File: src/rtl/adder_arb_pkg.sv
// Shared types, constants and the round-robin pick function for the adder-sharing arbiter.
package adder_arb_pkg;

    localparam int unsigned N_REQ_DEF = 4;
    localparam int unsigned WIDTH_DEF = 8;
    localparam int unsigned ID_W      = $clog2(N_REQ_DEF);

    // Upper bound on requesters the pick function can scan.
    localparam int unsigned MAX_REQ = 32;

    typedef enum logic {
        EMPTY,
        FULL
    } out_state_t;

    // First set bit of valid[n-1:0], scanning ptr, ptr+1, ... mod n. Returns 0 if none is set.
    function automatic int unsigned rr_pick(input logic [MAX_REQ-1:0] valid,
                                            input int unsigned        ptr,
                                            input int unsigned        n);
        int unsigned idx;
        logic        found;
        rr_pick = 0;
        found   = 1'b0;
        for (int unsigned k = 0; k < MAX_REQ; k++) begin
            idx = (ptr + k) % n;
            if (!found && (k < n) && valid[idx[4:0]]) begin
                rr_pick = idx;
                found   = 1'b1;
            end
        end
    endfunction

endpackage

File: src/rtl/rr_arbiter.sv
// Combinational round-robin arbiter: picks the first valid requester at or after the pointer.
module rr_arbiter
    import adder_arb_pkg::*;
#(
    parameter int unsigned N_REQ = 4,
    parameter int unsigned IdW   = $clog2(N_REQ)
) (
    input  logic [N_REQ-1:0] i_req,
    input  logic [IdW-1:0]   i_ptr,
    output logic [N_REQ-1:0] o_grant_oh,
    output logic [IdW-1:0]   o_grant_idx,
    output logic             o_any
);

    int unsigned w_pick;
    logic        w_unused_pick;

    assign w_pick        = rr_pick(MAX_REQ'(i_req), 32'(i_ptr), N_REQ);
    assign o_grant_idx   = w_pick[IdW-1:0];
    // Index is always below N_REQ, so the upper bits carry nothing.
    assign w_unused_pick = ^w_pick[31:IdW];
    assign o_any         = |i_req;
    assign o_grant_oh    = o_any ? (N_REQ'(1) << o_grant_idx) : '0;

endmodule

File: src/rtl/adder_share_arbiter.sv
// One WIDTH-bit adder shared by N_REQ requesters; round-robin grant, one-entry result register.
module adder_share_arbiter
    import adder_arb_pkg::*;
#(
    parameter int unsigned N_REQ = 4,
    parameter int unsigned WIDTH = 8
) (
    input  logic                     clk,
    input  logic                     rst_n,
    input  logic [N_REQ-1:0]         req_valid,
    output logic [N_REQ-1:0]         req_ready,
    input  logic [N_REQ*WIDTH-1:0]   req_a,
    input  logic [N_REQ*WIDTH-1:0]   req_b,
    output logic                     res_valid,
    input  logic                     res_ready,
    output logic [WIDTH:0]           res_sum,
    output logic [$clog2(N_REQ)-1:0] res_id,
    output logic                     busy
);

    localparam int unsigned   IdW    = $clog2(N_REQ);
    localparam logic [IdW-1:0] LastId = IdW'(N_REQ - 1);

    out_state_t       r_state;
    out_state_t       w_state_next;
    logic [WIDTH:0]   r_sum;
    logic [IdW-1:0]   r_id;
    logic [IdW-1:0]   r_ptr;
    logic [IdW-1:0]   w_ptr_next;
    logic [N_REQ-1:0] w_grant_oh;
    logic [IdW-1:0]   w_grant_idx;
    logic             w_any;
    logic             w_drain;
    logic             w_accept;
    logic [WIDTH-1:0] w_a;
    logic [WIDTH-1:0] w_b;
    logic [WIDTH:0]   w_sum;

    rr_arbiter #(
        .N_REQ (N_REQ),
        .IdW   (IdW)
    ) u_arb (
        .i_req       (req_valid),
        .i_ptr       (r_ptr),
        .o_grant_oh  (w_grant_oh),
        .o_grant_idx (w_grant_idx),
        .o_any       (w_any)
    );

    assign w_drain  = (r_state == FULL) && res_ready;
    // Reset gates acceptance so no requester sees ready while rst_n is low.
    assign w_accept = rst_n && ((r_state == EMPTY) || w_drain) && w_any;
    assign req_ready = w_grant_oh & {N_REQ{w_accept}};

    // Operand mux: AND-OR select of the granted pair using the one-hot grant.
    always_comb begin
        w_a = '0;
        w_b = '0;
        for (int i = 0; i < N_REQ; i++) begin
            if (w_grant_oh[i]) begin
                w_a = req_a[i*WIDTH +: WIDTH];
                w_b = req_b[i*WIDTH +: WIDTH];
            end
        end
    end

    assign w_sum      = {1'b0, w_a} + {1'b0, w_b};
    // Explicit wrap keeps the pointer legal when N_REQ is not a power of two.
    assign w_ptr_next = (w_grant_idx == LastId) ? '0 : w_grant_idx + 1'b1;

    // Output FSM next state: fill on accept, empty on drain without refill.
    always_comb begin
        w_state_next = r_state;
        case (r_state)
            EMPTY:   if (w_accept) w_state_next = FULL;
            FULL:    if (w_drain && !w_accept) w_state_next = EMPTY;
            default: w_state_next = EMPTY;
        endcase
    end

    // State, result register and round-robin pointer; synchronous active-low reset.
    always_ff @(posedge clk) begin
        if (!rst_n) begin
            r_state <= EMPTY;
            r_sum   <= '0;
            r_id    <= '0;
            r_ptr   <= '0;
        end else begin
            r_state <= w_state_next;
            if (w_accept) begin
                r_sum <= w_sum;
                r_id  <= w_grant_idx;
                r_ptr <= w_ptr_next;
            end
        end
    end

    assign res_valid = (r_state == FULL);
    assign res_sum   = r_sum;
    assign res_id    = r_id;
    assign busy      = res_valid | w_any;

endmodule
File: config.mk
export PLATFORM = ihp-sg13g2
export DESIGN_NAME = adder_share_arbiter
export DESIGN_NICKNAME = d
export VERILOG_FILES = /design/src/rtl/adder_arb_pkg.sv /design/src/rtl/rr_arbiter.sv /design/src/rtl/adder_share_arbiter.sv
export SDC_FILE = /design/constraint.sdc
export NUM_CORES = 1
export LEC_CHECK = 0
export BUFFER_PORTS_ARGS = -buffer_cell sg13g2_buf_2
export CAP_MARGIN = 20
export CORE_MARGIN = 20
export CORE_UTILIZATION = 54
export DETAILED_ROUTE_END_ITERATION = 10
export GPL_TIMING_DRIVEN = 0
export HOLD_SLACK_MARGIN = 0.15
export PLACE_DENSITY_LB_ADDON = 0.15
export SLEW_MARGIN = 10
export SYNTH_ARGS = -nofsm -noshare
export SYNTH_HDL_FRONTEND = slang
export SYNTH_SLANG_ARGS = --single-unit
File: constraint.sdc
create_clock -name clk -period 3.97 [get_ports clk]
set_input_delay 0 -clock clk [delete_from_list [all_inputs] [get_ports clk]]
set_output_delay 0 -clock clk [all_outputs]
set_load 0.01 [all_outputs]
; Word-level counts from Yosys, hierarchy flattened
; Index checks and enable logic that the tools add are counted.
[totals]
ff_bits = 14
input_bits = 71
[op_classes]
add_sub_neg = 5
order_cmp = 4
eq_ne = 1
shift = 1
n_mux = 28
bitwise_logic = 3
reduce_logical = 13
[op_table]
columns = cell, n
row1 = $mux 8, 8
row2 = $lt 2x6->1 const B, 4
row3 = $mux 2, 5
row4 = $add 8x8->9, 1
row5 = $mux 1, 9
row6 = $bmux 1 s2, 4
row7 = $logic_and 1x1->1, 7
row8 = $add 2x1->2 const B, 2
row9 = $add 2x2->2 const B, 2
row10 = $and 4x4->4, 1
row11 = $logic_not 1->1, 4
row12 = $mux 4, 1
row13 = $reduce_or 4->1, 1
row14 = $shl 1x2->4 const A, 1
row15 = $eq 2x2->1 const B, 1
row16 = $pmux 1 s2, 1
row17 = $logic_or 1x1->1, 1
row18 = $not 1->1, 1
row19 = $or 1x1->1, 1

; Logic depth before layout (Yosys ltp)
; Gate-level depths: netlist (run 1).
[depth]
word_depth = 19
depth_mapped = 13

; Cells and area by module
; Synthesis (run 1) repeated with hierarchy kept, for this count alone.
[unflattened]
cells_unflattened = 267
hier_area_um2 = 3114.7
[by_module_without_submodules]
columns = mod, n_inst, cells_each, area_per_inst_um2, seq_area_each_um2
row1 = adder_share_arbiter, 1, 233, 2766.4, 685.8
row2 = rr_arbiter, 1, 34, 348.3, 0.0

; Least setup slack after synthesis (run 1)
; OpenSTA, ideal clock, no wires.
[synth_timing]
path_kind = flip-flop to flip-flop
startpoint = register r_ptr[1]
endpoint = register r_sum[6] (netlist: res_sum[6])
setup_time_ns = 0.133
arrival_time_ns = 1.720
required_time_ns = 3.837
setup_slack_ns = 2.117
stages_incl_launch_ff = 13
path_buffers = 1
cell_sequence = dfrbpq_1 buf_8 nand2_2 a221oi_1 nand3b_1 mux2_2 nand4_1 nand4_1 nand4_1 a21oi_2 nor3_1 o21ai_1 nand4_1
[synth_between]
elab_chain_cells = 19
[synth_rtl]
columns = element, line_no
row1 = from (decl), adder_share_arbiter.sv:28  ; logic [IdW-1:0] r_ptr;
row2 = from (signal assigned), adder_share_arbiter.sv:93  ; r_ptr <= w_ptr_next;
row3 = "parallel branches: the longest is 11 deep, another holds $add 2x1->2", n/a
row4 = $mux 2 *, adder_arb_pkg.sv:26  ; if (!found && (k < n) && valid[idx[4:0]]) begin
row5 = $shl 1x2->4 *, rr_arbiter.sv:23  ; assign o_grant_oh = o_any ? (N_REQ'(1) << o_grant_idx) : '0;
row6 = $mux 4 *, rr_arbiter.sv:23
row7 = $mux 8 (4 in a row), adder_share_arbiter.sv:60  ; if (w_grant_oh[i]) begin
row8 = $add 8x8->9 *, adder_share_arbiter.sv:67  ; assign w_sum = {1'b0, w_a} + {1'b0, w_b};
row9 = to (signal assigned), adder_share_arbiter.sv:91  ; r_sum <= w_sum;
row10 = to (decl), adder_share_arbiter.sv:26  ; logic [WIDTH:0] r_sum;
; Mark *: on every way between the ends. The select of a mux whose other input is x is not followed.
; A chain may end at the register's enable or synchronous reset.

; Worst setup path in the final report (run 1)
; Same ends and word-level chain as after synthesis.

==> flow_metrics.py, run 1 <==
metrics = {
    "run_status": {
        "status": "finished clean",
    },
    "floorplan": {
        "initial_core_util": 0.5657,
        "dieArea_um2": 13180,
        "num_tap_cells": 0,
        "core_area_um2": 5343,
        "pin_count": 88,
        "fp.dieH_um": 114.8,
        "rows": 19,
        "die_w_um": 114.8,
    },
    "place": {
        "dp_hpwl_um": 6976,
        "gp_congestion": 0.5715,
        "port-buffer-count": 87,
    },
    "final_layout": {
        "syn_to_final_growth_pct": 34.93,
        "layout_commonest_cell": "buf_2",
        "nNetsFinal": 434,
        "nFillCells": 281,
        "antenna_cells": 0,
        "final_cell_mix": "buf_2, o21ai_1, nand2_1",
        "regArea_um2": 685.8,
        "drive_above_1_share": 0.2825,
        "multi_input_area_um2": 2145,
    },
    "route": {
        "drc": 0,
        "wl_um": 8072,
        "final_antenna_net_count": 0,
        "wl_per_cell_um": 22.36,
        "via_count": 1981,
        "dr.pass1.iters": 6,
        "via_per_inst": 5.488,
        "initialDrtViolationCount": 120,
    },
    "setup_path": {
        "r2r_end": "res_sum[6]",
        "cpPeakStageDelay_ns": 0.28,
        "r2r_slack_ns": 1.43,
        "critPathSlowestCell": "o21ai_1",
        "path_buf_inv": 4,
        "cp-start-kind": "register",
        "path_common_cell": "o21ai_1",
        "crit_type": "register to register",
        "setup.worst_path.end_class": "register",
        "rr_worst_depth": 15,
        "crit_fanout": 8,
        "cp_cell_sequence": "buf_8, buf_1, nand2_2, nor2_1, or3_1, buf_4, buf_1, a21oi_1, o21ai_1, a221oi_1, o21ai_1, o21ai_1, nor3_1, or4_1, nand4_1",
        "required_ns": 4.02,
        "rr_startpoint": "r_ptr[1]",
        "cp.arrival_ns": 2.59,
        "cp_top_family": "simple AND/OR/NAND/NOR gates",
    },
    "power": {
        "ir_drop_uv": 1290,
        "powerDensity_nw_per_um2": 141.2,
        "p_leak_nw": 99.59,
    },
    "min_path": {
        "hold_depth": 4,
        "min_to": "res_sum[0]",
        "worstHoldStart": "req_b[0]",
        "hp-class": "input port to register",
    },
    "synthesis": {
        "netlist_instances": 244,
        "synth_top_area_share": 0.2269,
        "synth_area_leaders": "dfrbpq_1, o21ai_1, mux2_1",
        "yosys.area.top_type": "dfrbpq_1",
        "synth_top_flop_cell": "dfrbpq_1",
        "ys_warn_count": 1,
        "ys_ff_latch": 14,
        "seq_area_frac_synth": 0.2269,
        "avgSynthCellArea_um2": 12.39,
        "netlist_area_um2": 3023,
        "yosysUniqueCellTypes": 35,
    },
    "cts": {
        "cts_resized": 0,
        "clock_latency_ns": 0.17,
        "htree_levels": 1,
        "clock_path_buffers": 2,
        "cts_inserted_buffers": 3,
        "cts_root_buf": "buf_4",
        "postCtsSetupRepairBufs": 0,
        "cts_tree": "built",
        "cts.reportedPaths.clkPinSlew_ns": 0.05,
        "numClockSinks": 14,
        "hold_buffers": 3,
    },
    "sta": {
        "final_hold_viol_count": 0,
        "rsz0062_at_grt": "no",
        "hold_ws_ns": 0.1581,
        "finClkSkew_ns": 0.003221,
        "finalCriticalPeriod_ns": 2.540,
        "finalSetupTns_ns": 0,
        "timing.final.crit_share": 0.6398,
        "max_freq_mhz": 393.7,
        "setup_viol": 0,
        "slew_violations": 0,
        "maxSlewHeadroom": 0.8455,
        "drv_fanout": 0,
        "worst_slew_pin_slew_ns": 0.3875,
    },
    "flow_run": {
        "cap_violations": 0,
    },
    "grt": {
        "track_usage": 0.08754,
        "antenna_found_initial": 0,
        "grt_pass1_vias": 2133,
        "grt-ovfl-total": 0,
        "grt_max_degree": 9,
        "grt_pass1_wl_um": 12740,
    },
}
## cell type report
type / instances / area share
tie: 14 / 0.02491
clock buffer: 3 / 0.01068
sequential: 14 / 0.1681
timing repair buffer: 101 / 0.2251
buffer: 12 / 0.02802
inverter: 13 / 0.01735
multi-input combinational: 204 / 0.5258
## worst max path at each step
stage              from          to  slack [ns]  cells after the start
4_1_cts        r_ptr[1]  res_sum[6]        1.49                     15
6_report       r_ptr[1]  res_sum[6]        1.43                     15
3_3_place_gp   r_ptr[1]  res_sum[6]        1.87                     13
5_1_grt        r_ptr[1]  res_sum[6]        1.17                     15
3_5_place_dp   r_ptr[1]  res_sum[6]        1.50                     15
2_1_floorplan  r_ptr[1]  res_sum[6]        2.12                     12
## flip-flops by register name, indices dropped and copies added (netlist names)
name       cells
res_id         2
res_valid      1
res_sum        9
r_ptr          2
## metal layers
| metal | wire length [um] | track usage | share of wire | vias to the layer above |
|---|---|---|---|---|
| Metal1 | - | - | - | 1113 |
| Metal2 | 4187 | 0.2137 | 0.52 | 838 |
| Metal3 | 3643 | 0.1395 | 0.45 | 30 |
| Metal4 | 241 | 0.006714 | 0.030 | 0 |
| Metal5 | 0 | 0 | 0 | - |
## logic make-up after synthesis
family / count (synthesis) / synth area share
AND/OR/NAND/NOR: 110 / 0.3326
AO/OA/AOI/OAI: 70 / 0.2478
multiplexers: 11 / 0.06663
other: 1 / 0.002401
buffers and inverters: 25 / 0.06123
XOR/XNOR: 13 / 0.06243
flip-flops: 14 / 0.2269
## cell usage after synthesis (2+ instances only)
cell type	n
a21o_1	9
a21oi_1	14
a21oi_2	3
a221oi_1	9
a22oi_1	9
and2_1	11
and3_1	2
buf_1	8
buf_2	2
dfrbpq_1	14
inv_1	13
mux2_1	10
nand2_1	23
nand2b_1	7
nand3_1	18
nand3b_1	5
nand4_1	7
nor2_1	12
nor2b_1	5
nor3_1	4
nor4_1	5
o21ai_1	26
or2_1	5
xnor2_1	10
xor2_1	3
## metrics by stage
stage	std cells	utilization	total power, W	setup WS [ns]	instance area (um2)
after CTS	361	0.7633	0.0005804	1.485	4079
after detailed placement	355	0.7460	0.0005229	1.500	3986
after global placement	344	0.7311	0.0005105	1.870	3906
final	361	0.7633	0.0005759	1.430	4079
after global routing	361	0.7633	0.0006161	1.169	4079
after floorplan	257	-	0.0004312	2.117	3117
## report_power, final
part           switching [W]  internal, W  total (W)
clock              0.0000268    0.0000279  0.0000547
sequential        0.00000955     0.000233   0.000242
combinational       0.000147     0.000132   0.000279
total               0.000183     0.000392   0.000576
## worst min-delay path, stage by stage
cell and delay (ns):
buf_2 0.07, a22oi_1 0.07, o21ai_1 0.11, o21ai_1 0.05
No activity file was read; power rests on OpenSTA's default activity.
==> run 2, diff against run 1 <==
- CORE_UTILIZATION: 54 -> 50
- clock period: 3.97 -> 2.5 ns (I/O delays scaled with it)
==> run 2 against run 1 <==
Clock skew is 0.00053 ns lower. Clock power increased by 59%. Die area rose by 5.2%. Global-route usage fell by 0.22 points. Maximum frequency increased by 12%. Worst hold slack improved by 0.0025 ns. Sequential share of layout area decreased by 0.67 points. Flip-flop and latch count did not move. Critical path depth increased by 2. Combinational power grew 74%. Count of clock-buffer cells in the layout did not move. Cell area rose by 4.1%.
==> flow_metrics.py, run 2 (synthesis gave the netlist of run 1 again) <==
metrics = {
    "sta": {
        "worst_slew_pin_slew_ns": 0.3584,
        "rsz0062_at_grt": "no",
        "finalCriticalPeriod_ns": 2.273,
        "setup_viol": 0,
        "slew_violations": 0,
        "hold_ws_ns": 0.1606,
        "final_hold_viol_count": 0,
        "drv_fanout": 0,
        "finClkSkew_ns": 0.002688,
        "max_freq_mhz": 439.9,
        "maxSlewHeadroom": 0.8571,
        "timing.final.crit_share": 0.9092,
    },
    "place": {
        "placed_cells": 355,
        "port-buffer-count": 87,
        "postPlaceCellArea_um2": 3986,
        "gp_congestion": 0.5983,
        "dp_hpwl_um": 7465,
    },
    "setup_path": {
        "r2r_slack_ns": 0.23,
        "crit_type": "register to register",
        "cp_cell_sequence": "buf_8, buf_2, nand2b_1, a21oi_2, buf_1, nor3_2, buf_2, buf_2, nand3_1, nand4_1, buf_1, nand3_1, o21ai_1, o21ai_1, nor2_2, mux2_1, o21ai_1",
        "critPathSlowestCell": "dfrbpq_1",
        "cp-start-kind": "register",
        "rr_startpoint": "r_ptr[1]",
        "cp.arrival_ns": 2.32,
        "cp_top_family": "buffers and inverters",
        "r2r_end": "res_sum[7]",
        "path_buf_inv": 6,
        "setup.worst_path.end_class": "register",
        "required_ns": 2.55,
        "rr_worst_depth": 17,
        "crit_fanout": 8,
        "cpPeakStageDelay_ns": 0.20,
    },
    "cts": {
        "numClockSinks": 14,
        "clock_path_buffers": 2,
        "cts.reportedPaths.clkPinSlew_ns": 0.05,
        "cts_tree": "built",
        "cts_inserted_buffers": 3,
        "htree_levels": 1,
        "clock_latency_ns": 0.17,
        "cts_root_buf": "buf_4",
    },
    "route": {
        "via_count": 2171,
        "wl_um": 9047,
        "final_antenna_net_count": 0,
        "initialDrtViolationCount": 168,
        "drc": 0,
        "dr.pass1.iters": 4,
        "wl_per_cell_um": 23.81,
        "via_per_inst": 5.713,
    },
    "floorplan": {
        "initial_core_util": 0.5446,
        "die_w_um": 117.8,
        "dieArea_um2": 13870,
        "core_area_um2": 5550,
        "pin_count": 88,
        "fp.dieH_um": 117.8,
        "rows": 19,
        "num_tap_cells": 0,
    },
    "final_layout": {
        "layout_commonest_cell": "buf_2",
        "antenna_cells": 0,
        "nFillCells": 297,
        "syn_to_final_growth_pct": 40.52,
        "nNetsFinal": 453,
        "drive_above_1_share": 0.3079,
        "instances_no_fill": 380,
        "largest_reg_flops": 9,
        "fin_area_um2": 4248,
        "final_cell_mix": "buf_2, buf_1, o21ai_1",
    },
    "power": {
        "ir_drop_uv": 1816,
        "p_leak_nw": 102.3,
        "powerDensity_nw_per_um2": 225.3,
    },
    "grt": {
        "grt_pass1_vias": 2136,
        "track_usage": 0.08538,
        "grt-ovfl-total": 0,
        "grt_max_degree": 9,
        "grt_pass1_wl_um": 13430,
        "antenna_found_initial": 0,
    },
    "min_path": {
        "hp-class": "input port to register",
        "hold_depth": 4,
        "min_to": "res_sum[0]",
        "worstHoldStart": "req_a[0]",
    },
    "flow_run": {
        "cap_violations": 0,
    },
    "run_status": {
        "status": "finished clean",
    },
}
[run 2: repair_timing]
action	CTS	global route
endpoints found under the hold margin	5	0
hold buffers	2	0
resized for setup	0	8
pin swaps	2	8
setup buffers	4	16
endpoints found under the setup margin	2	5
[run 2: where the power goes]
part	switching (W)	total, W	internal [W]
Combinational	0.000254	0.000485	0.000231
Clock	0.0000425	0.0000868	0.0000442
Sequential	0.0000154	0.000385	0.000370
Total	0.000312	0.000957	0.000645
[run 2: how the worst max path moves through the flow]
stage                 endpoint  depth (start not counted)  slack [ns]      from
floorplan           res_sum[6]                         12        0.65  r_ptr[1]
global placement    res_sum[6]                         13        0.39  r_ptr[1]
detailed placement  res_sum[6]                         15       -0.01  r_ptr[1]
CTS                 res_sum[6]                         15        0.02  r_ptr[1]
global route        res_sum[7]                         17        0.02  r_ptr[1]
finish              res_sum[7]                         17        0.23  r_ptr[1]
[run 2: area by class of cell]
cell class,count,area [um2],area share
multi-input combinational,204,2156,0.5075
timing repair buffer,120,1074,0.2529
sequential,14,685.8,0.1615
buffer,12,116.1,0.02734
tie,14,101.6,0.02392
inverter,13,70.76,0.01666
clock buffer,3,43.55,0.01025
[run 2: routing by layer]
layer / share of wire / global-route usage / wire [um] / vias up
Metal1: - / - / - / 1152
Metal2: 0.50 / 0.2109 / 4541 / 948
Metal3: 0.44 / 0.1338 / 4019 / 69
Metal4: 0.053 / 0.007509 / 483 / 2
Metal5: 0.00022 / 0 / 2 / -
[run 2: through the flow]
stage,utilization,power [W],TNS [ns],setup slack (ns)
3_5_place_dp,0.7182,0.0008359,-0.01316,-0.01316
5_1_grt,0.7653,0.001017,0,0.02325
3_3_place_gp,0.7038,0.0008143,0,0.3867
6_report,0.7653,0.0009572,0,0.2269
2_1_floorplan,-,0.0006848,0,0.6470
4_1_cts,0.7375,0.0009312,0,0.01638
[run 2: tightest hold or removal path, stage by stage]
cell and delay, ns:
buf_2 0.07, a22oi_1 0.06, o21ai_1 0.12, o21ai_1 0.05
